## config.mk

```make
export PLATFORM = ihp-sg13g2
export DESIGN_NAME = framed_shiftregister
export DESIGN_NICKNAME = d
export VERILOG_FILES = /design/src/rtl/framed_shift_pkg.sv /design/src/rtl/shift_bitcounter.sv /design/src/rtl/framed_shiftregister.sv
export SDC_FILE = /design/constraint.sdc
export NUM_CORES = 1
export LEC_CHECK = 0
export ABC_CLOCK_PERIOD_IN_PS = 2250
export BUFFER_PORTS_ARGS = -buffer_cell sg13g2_buf_2
export CORE_MARGIN = 30
export CORE_UTILIZATION = 50
export CTS_CLUSTER_SIZE = 4
export DETAILED_ROUTE_END_ITERATION = 16
export PLACE_DENSITY = 0.86
export SLEW_MARGIN = 15
export SYNTH_ARGS = -nofsm -noshare
export SYNTH_HDL_FRONTEND = slang
export SYNTH_SLANG_ARGS = --single-unit
```

## constraint.sdc

```tcl
create_clock -name clk -period 2.25 [get_ports clk]
set_clock_uncertainty 0.15 [all_clocks]
set_input_delay 0.45 -clock clk [delete_from_list [all_inputs] [get_ports clk]]
set_output_delay 0.45 -clock clk [all_outputs]
set_load 0.03 [all_outputs]
```

## src/rtl/framed_shift_pkg.sv

```systemverilog
// Shared definitions for the framed shift register: FSM state encoding.
package framed_shift_pkg;

  typedef enum logic [1:0] {
    StIdle  = 2'd0,
    StShift = 2'd1,
    StDone  = 2'd2
  } state_e;

  // Direction latched while idle and after reset.
  localparam logic DirResetMsbFirst = 1'b1;

endpackage

```

## src/rtl/shift_bitcounter.sv

```systemverilog
// Loadable down-counter tracking bits remaining in a frame; flags the decrement that reaches zero.
module shift_bitcounter #(
  parameter int unsigned CNT_W = 4
) (
  input  logic             clk_i,
  input  logic             rst_i,
  input  logic             load_i,
  input  logic [CNT_W-1:0] load_val_i,
  input  logic             dec_i,
  output logic [CNT_W-1:0] cnt_o,
  output logic             zero_o
);

  logic [CNT_W-1:0] cnt_q, cnt_d;

  always_comb begin
    cnt_d = cnt_q;
    if (load_i) begin
      cnt_d = load_val_i;
    end else if (dec_i && (cnt_q != '0)) begin
      cnt_d = cnt_q - CNT_W'(1);
    end
  end

  always_ff @(posedge clk_i or posedge rst_i) begin
    if (rst_i) begin
      cnt_q <= '0;
    end else begin
      cnt_q <= cnt_d;
    end
  end

  assign cnt_o  = cnt_q;
  // High on the decrement that takes the count from 1 to 0.
  assign zero_o = dec_i && !load_i && (cnt_q == CNT_W'(1));

endmodule

```

## src/rtl/framed_shiftregister.sv

```systemverilog
// Framed bidirectional shift register: loads a word, shifts WIDTH bits on peripheral strobes,
// then publishes the received word with a one-cycle frameDone pulse.
module framed_shiftregister
  import framed_shift_pkg::*;
#(
  parameter int unsigned WIDTH = 8,
  parameter int unsigned CNT_W = $clog2(WIDTH + 1)
) (
  input  logic             clk,
  input  logic             reset,
  input  logic             peripheralClkEdge,
  input  logic             msbFirst,
  input  logic             loadValid,
  output logic             loadReady,
  input  logic [WIDTH-1:0] parallelDataIn,
  input  logic             serialDataIn,
  output logic             serialDataOut,
  output logic [WIDTH-1:0] parallelDataOut,
  output logic             frameDone,
  output logic             busy
);

  state_e state_q, state_d;

  logic [WIDTH-1:0] mem_q, mem_d;
  logic [WIDTH-1:0] par_out_q, par_out_d;
  logic             msb_first_q, msb_first_d;
  logic             frame_done_q, frame_done_d;

  logic             load_en;
  logic             shift_en;
  logic             last_shift;
  logic [CNT_W-1:0] cnt;

  assign load_en  = (state_q == StIdle) && loadValid;
  assign shift_en = (state_q == StShift) && peripheralClkEdge;

  shift_bitcounter #(
    .CNT_W(CNT_W)
  ) u_cnt (
    .clk_i      (clk),
    .rst_i      (reset),
    .load_i     (load_en),
    .load_val_i (CNT_W'(WIDTH)),
    .dec_i      (shift_en),
    .cnt_o      (cnt),
    .zero_o     (last_shift)
  );

  // FSM: state register
  always_ff @(posedge clk or posedge reset) begin
    if (reset) begin
      state_q <= StIdle;
    end else begin
      state_q <= state_d;
    end
  end

  // FSM: next state
  always_comb begin
    state_d = state_q;
    unique case (state_q)
      StIdle:  if (loadValid) state_d = StShift;
      StShift: if (last_shift) state_d = StDone;
      StDone:  state_d = StIdle;
      default: state_d = StIdle;
    endcase
  end

  // FSM: outputs
  always_comb begin
    loadReady = (state_q == StIdle);
    busy      = !loadReady;
  end

  always_comb begin
    mem_d        = mem_q;
    msb_first_d  = msb_first_q;
    par_out_d    = par_out_q;
    frame_done_d = 1'b0;
    if (load_en) begin
      mem_d       = parallelDataIn;
      msb_first_d = msbFirst;
    end else if (shift_en) begin
      if (msb_first_q) begin
        mem_d = {mem_q[WIDTH-2:0], serialDataIn};
      end else begin
        mem_d = {serialDataIn, mem_q[WIDTH-1:1]};
      end
    end
    // Publish the word including the final bit shifted on this edge.
    if (last_shift) begin
      par_out_d    = mem_d;
      frame_done_d = 1'b1;
    end
  end

  always_ff @(posedge clk or posedge reset) begin
    if (reset) begin
      mem_q        <= '0;
      msb_first_q  <= DirResetMsbFirst;
      par_out_q    <= '0;
      frame_done_q <= 1'b0;
    end else begin
      mem_q        <= mem_d;
      msb_first_q  <= msb_first_d;
      par_out_q    <= par_out_d;
      frame_done_q <= frame_done_d;
    end
  end

  assign serialDataOut   = msb_first_q ? mem_q[WIDTH-1] : mem_q[0];
  assign parallelDataOut = par_out_q;
  assign frameDone       = frame_done_q;

endmodule
```

==> qor.csv, run 1 <==
metric,value,unit
die extent in y,128.9,um
FMAX,679.7,MHz
unrepaired setup endpoints after global routing,no,
pin count of the biggest net entering global routing,9,
sw frac,30.85,%
buffers and inverters on the worst path,3,
setup TNS,0,ns
Setup CP Type,primary input to flop,
critical path cell sequence,"buf_2, nand3b_1, buf_1, buf_1, a21oi_1, a21oi_1, o21ai_1",
Final Cycle Share,65.39,%
"Hold Violations, Final",0,
Placement Cell Area,2537,sq um
Clock Path Buffers,2,
Pint,1.089,mW
post-CTS setup buffer count,0,
proportion of layout cells with a drive suffix above 1,18.82,%
"CP delay by family, top",buffers and inverters,
Power per Cell Area,610.2,nW/um^2
Final Critical Period,1.471,ns
FP Rows,18,
routed vias/inst,6.624,
GPL Wtd Cong,0.5020,
Crit-path slowest cell,nand3b_1,
Syn. warnings,1,
Main synth FF type,dfrbpq_1,
drt wl/cell,26.83,um
"Seq/Total Area, Yosys",49.47,%
Syn-to-layout area delta,8.626,%
Critical Path End Type,flop,
Area contributors post-synth,"dfrbpq_1, a21oi_1, mux2_1",
post-detailed-route count of antenna-violating nets,0,
core area,4670,sq um
Max-Cap Viols,0,
gr usage total,3.967,%
area of the multi-input gates,1009,sq um
tap cells,0,
Max VDD drop,2.985,mV
final net count,186,
Worst slew margin,89.36,%
DRT Pass-1 Iters,4,
Die X-Extent,128.9,um
"Reg clk slew, reported paths",0.07,ns
detailed placement HPWL,3.682,mm
worst hold path class,flop to flop,
Worst-Margin Slew,0.2668,ns
# setup viols final,0,
Leak,142.5,nW
H-tree depth,2,
antenna cells,0,
Reg power frac,55.8,%
Num CTS Buffers,5,
Final Cell Area,2582,sq um
Synth top area share,49.47,%
initial core utilization,50.89,%
Worst EP required,2.17,ns
Root Driver,buf_2,
fill cell count,266,
Unique masters post-synth,24,
storage element area,1176,sq um
CTS tree,done,
DRC marker count from the first detailed-route iteration,133,
post-synthesis instance total,137,
Ports,26,
max-fanout violation count,0,
#FFs+latches synth,24,
I/O Buffers,25,
initial antenna violation count,0,
Routed WL,4.561,mm
NetSw,486.1,uW
vias in the first global route,1122,
Max Slew Vio Count,0,
Clock power frac,8.2,%
Die ar.,16630,sq um
"Hold-fix buffers, CTS",0,
DRC viols,0,
first-pass GRT wire length,7.063,mm
CTS Sinks,24,
crit start category,primary input,
Syn Std Cell Area,2377,sq um
Comb pwr share,36.1,%
CP max FO,8,
max incr delay on CP,0.24,ns
Overall Power,1.576,mW
"area leader, netlist",dfrbpq_1,
post_cts resized,0,
via count,1126,
Skew-Pair Late Insertion Delay,0.20,ns
WP data arrival,1.40,ns
"Avg Cell Area, Syn",17.35,sq um
total gr overflow,0,
syn_nets,151,
outcome,completed,
final timing paths:
path / start / end / slack [ns] / cells after the start
setup / recovery: peripheralClkEdge / mem_q[2]$_DFF_PP0_ / 0.78 / 7
hold / removal: parallelDataOut[3]$_DFFE_PP0P_ / parallelDataOut[3]$_DFFE_PP0P_ / 0.18 / 1
setup reg to reg: state_q[0]$_DFFE_PP0P_ / mem_q[2]$_DFF_PP0_ / 0.86 / 6
hold reg to reg: parallelDataOut[3]$_DFFE_PP0P_ / parallelDataOut[3]$_DFFE_PP0P_ / 0.18 / 1
max in group asynchronous: reset / msb_first_q$_DFFE_PP1P_ / 1.09 / 4
min in group asynchronous: reset / parallelDataOut[5]$_DFFE_PP0P_ / 0.40 / 2
registers in the layout, summed over array words and instances (netlist names):
signal	count
frameDone	1
mem_q	8
msb_first_q	1
parallelDataOut	8
state_q	2
u_cnt.cnt_o	4
logic make-up after synthesis:
kind of cell	count (synthesis)	synth area share, %
AOI/OAI and AO/OA	47	19.91
and+or+nand+nor	42	15.65
DFF	24	49.47
buffers and inverters	15	8.093
muxes	9	6.871
layout by cell type, fill, tap and decap left out, types with 2 or more instances in the layout:
master | netlist | routed
a21o_1 | 9 | 9
a21oi_1 | 18 | 18
a22oi_1 | 8 | 8
and4_1 | 2 | 2
buf_1 | 1 | 15
buf_2 | 5 | 30
dfrbpq_1 | 24 | 24
inv_1 | 3 | 3
mux2_1 | 9 | 9
nand2_1 | 20 | 20
nand2b_1 | 8 | 8
nor2_1 | 2 | 2
nor3_1 | 2 | 2
o21ai_1 | 12 | 12
cell type report:
type / count / share of cell area (%)
Timing Repair Buffer: 40 / 13.00
Inverter: 3 / 0.6325
Multi-Input combinational cell: 98 / 39.07
Sequential cell: 24 / 45.54
Clock buffer: 5 / 1.757
routing by layer:
| metal | vias up | part of all wire, % | GRT usage [%] | wire length [um] |
|---|---|---|---|---|
| Metal3 | 36 | 42 | 5.823 | 1910 |
| Metal2 | 525 | 55 | 10.61 | 2494 |
| Metal4 | 0 | 3.4 | 0 | 155 |
| Metal1 | 565 | - | - | - |
| Metal5 | - | 0 | 0 | 0 |
cell usage after synthesis (2+ instances only):
library cell / instances
dfrbpq_1: 24
nand2_1: 20
a21oi_1: 18
o21ai_1: 12
a21o_1: 9
mux2_1: 9
a22oi_1: 8
nand2b_1: 8
buf_2: 5
buf_8: 4
inv_1: 3
and4_1: 2
buf_4: 2
nor2_1: 2
nor3_1: 2
through the flow:
step	setup WS [ns]	std cells	hold slack (ns)	util, %
CTS	0.8190	170	0.1809	55.28
global placement	0.6892	165	0.1584	54.31
finish	0.7787	170	0.1752	55.28
floorplan	1.033	137	0.1430	-
detailed placement	0.6132	165	0.1592	54.31
global route	0.7221	170	0.1930	55.28
power groups by stage:
stage               Sequential [mW]  Combinational, mW  Clock, mW
floorplan                     0.915              0.412          0
global placement              0.882              0.543          0
detailed placement            0.890              0.567          0
CTS                           0.879              0.569      0.132
global route                  0.892              0.621      0.145
finish                        0.879              0.568      0.129
(Power assumes the default switching activity.)
==> run 2, diff against run 1 <==
--- a/config.mk
+++ b/config.mk
@@ -5,7 +5,7 @@
 export SDC_FILE = /design/constraint.sdc
 export NUM_CORES = 1
 export LEC_CHECK = 0
-export ABC_CLOCK_PERIOD_IN_PS = 2250
+export ABC_CLOCK_PERIOD_IN_PS = 1450
 export BUFFER_PORTS_ARGS = -buffer_cell sg13g2_buf_2
 export CORE_MARGIN = 30
 export CORE_UTILIZATION = 50
==> constraint.sdc (replaced) <==
create_clock -name clk -period 1.45 [get_ports clk]
set_clock_uncertainty 0.15 [all_clocks]
set_input_delay 0.29 -clock clk [delete_from_list [all_inputs] [get_ports clk]]
set_output_delay 0.29 -clock clk [all_outputs]
set_load 0.03 [all_outputs]
==> run 2 against run 1 <==
  * Register-to-register slack lost 0.66 ns
  * First-iteration DRC count fell by 62%
  * Clock power grew 57%
  * Via count decreased by 2.2%
  * Utilization increased by 0.31 points
  * Hold slack worse by 0.098 ns
  * Routed wire length up 1.6%
  * Power up 56%
  * Largest cell class unchanged
  * Sequential share of layout area down 0.25 points
==> qor.csv, run 2 (synthesis gave the netlist of run 1 again) <==
metric,value,unit
vias in the first global route,1134,
post-detailed-route count of antenna-violating nets,0,
Max VDD drop,11.01,mV
Hold Startpoint,msbFirst,
die extent in y,128.9,um
Setup CP Type,flop to flop,
drt wl/cell,27.09,um
post-CTS setup buffer count,0,
placed insts,166,
Worst slew margin,88.39,%
Num CTS Buffers,5,
first-pass GRT wire length,7.142,mm
initial core utilization,50.89,%
# setup viols final,0,
proportion of layout cells with a drive suffix above 1,21.05,%
Max Slew Vio Count,0,
"Reg clk slew, reported paths",0.07,ns
WP data arrival,1.20,ns
post_cts resized,0,
crit start category,flop,
pin count of the biggest net entering global routing,9,
unrepaired setup endpoints after global routing,no,
core area,4670,sq um
gr usage total,3.960,%
CP max FO,8,
non-filler instance count after layout,171,
FMAX,797.1,MHz
Final Cycle Share,86.52,%
detailed placement HPWL,3.737,mm
NetSw,762.2,uW
Clock Path Buffers,2,
H-tree depth,2,
sw frac,31.02,%
"most common cell after layout, fill and taps aside",buf_2,
Skew-Pair Late Insertion Delay,0.20,ns
Comb pwr share,36.5,%
tap cells,0,
buffers and inverters on the worst path,1,
reg2reg start,state_q[0]$_DFFE_PP0P_,
Clock power frac,8.2,%
Worst-Margin Slew,0.2912,ns
Placement Cell Area,2551,sq um
FP Rows,18,
outcome,completed,
Final Critical Period,1.255,ns
Worst EP required,1.39,ns
Leak,143.3,nW
total gr overflow,0,
Syn-to-layout area delta,9.237,%
Root Driver,buf_2,
Final Cell Area,2596,sq um
CTS tree,done,
final net count,187,
Die X-Extent,128.9,um
DRT Pass-1 Iters,4,
most frequent cells in the layout,"buf_2, dfrbpq_1, nand2_1, a21oi_1",
critical path cell sequence,"nor2_2, and2_1, buf_2, a21o_1, mux2_1",
via count,1101,
max incr delay on CP,0.24,ns
Routed WL,4.632,mm
Power per Cell Area,946.4,nW/um^2
Ports,26,
DRC viols,0,
initial antenna violation count,0,
setup TNS,0,ns
"Hold Violations, Final",0,
Critical Path End Type,flop,
CTS Sinks,24,
Max-Cap Viols,0,
"Hold-fix buffers, CTS",0,
GPL Wtd Cong,0.5008,
Crit-path slowest cell,and2_1,
Pint,1.695,mW
max-fanout violation count,0,
worst hold path class,primary input to flop,
Die ar.,16630,sq um
antenna cells,0,
"CP delay by family, top",simple AND/OR/NAND/NOR gates,
routed vias/inst,6.439,
Crit. Startpoint,state_q[0]$_DFFE_PP0P_,
Reg power frac,55.3,%
DRC marker count from the first detailed-route iteration,51,
I/O Buffers,25,
==> run 2: cell types whose count changed in the layout (fill, tap and decap cells not counted) <==
cell / previous run / this run
buf_1: 15 / 12
buf_2: 30 / 34
==> run 2: worst reg2reg max path: cells and delay by family (launching register included) <==
kind,cells,stage delay (ns)
multiplexers,1,0.10
AND/OR/NAND/NOR,2,0.39
buffers and inverters,1,0.18
AO/OA/AOI/OAI,1,0.13
flip-flops,1,0.21
==> run 2: path summary, 6_finish.rpt <==
| path | endpoint | slack [ns] | cells past startpoint |
|---|---|---|---|
| worst max-delay path | parallelDataOut[3]$_DFFE_PP0P_ | 0.20 | 5 |
| worst min-delay path | msb_first_q$_DFFE_PP1P_ | 0.08 | 2 |
| worst max register to register | parallelDataOut[3]$_DFFE_PP0P_ | 0.20 | 5 |
| worst min register to register | parallelDataOut[1]$_DFFE_PP0P_ | 0.17 | 1 |
| max in group asynchronous | frameDone$_DFF_PP0_ | 0.66 | 3 |
| min in group asynchronous | parallelDataOut[5]$_DFFE_PP0P_ | 0.25 | 2 |
==> run 2: layout make-up <==
class / count / area (sq um)
timing repair buffer: 41 / 350.2
fill: 263 / 2074
clock buffer: 5 / 45.36
sequential: 24 / 1176
multi-input combinational: 98 / 1009
inverter: 3 / 16.33
==> run 2: power groups by stage <==
| stage | Clock [mW] | Combinational (mW) | Sequential, mW |
|---|---|---|---|
| after CTS | 0.204 | 0.898 | 1.36 |
| final | 0.202 | 0.897 | 1.36 |
| after detailed placement | 0 | 0.894 | 1.38 |
| after global routing | 0.226 | 0.981 | 1.38 |
| after global placement | 0 | 0.852 | 1.36 |
| after floorplan | 0 | 0.639 | 1.42 |
==> run 2: per-stage QoR <==
step / hold WS [ns] / total power, mW / util, % / worst slack [ns]
after floorplan: 0.1430 / 2.059 / - / 0.3930
after global placement: 0.1576 / 2.215 / 54.62 / 0.1972
after detailed placement: 0.1585 / 2.270 / 54.62 / 0.08859
after CTS: 0.07394 / 2.461 / 55.59 / 0.2073
after global routing: 0.07351 / 2.584 / 55.59 / 0.07472
final: 0.07749 / 2.457 / 55.59 / 0.1954
==> run 2: layer usage <==
metal	up-vias	track usage [%]	wire, um
Metal2	503	10.64	2625
Metal1	566	-	-
Metal3	32	5.779	1885
Metal4	0	0	121
Metal5	-	0	0
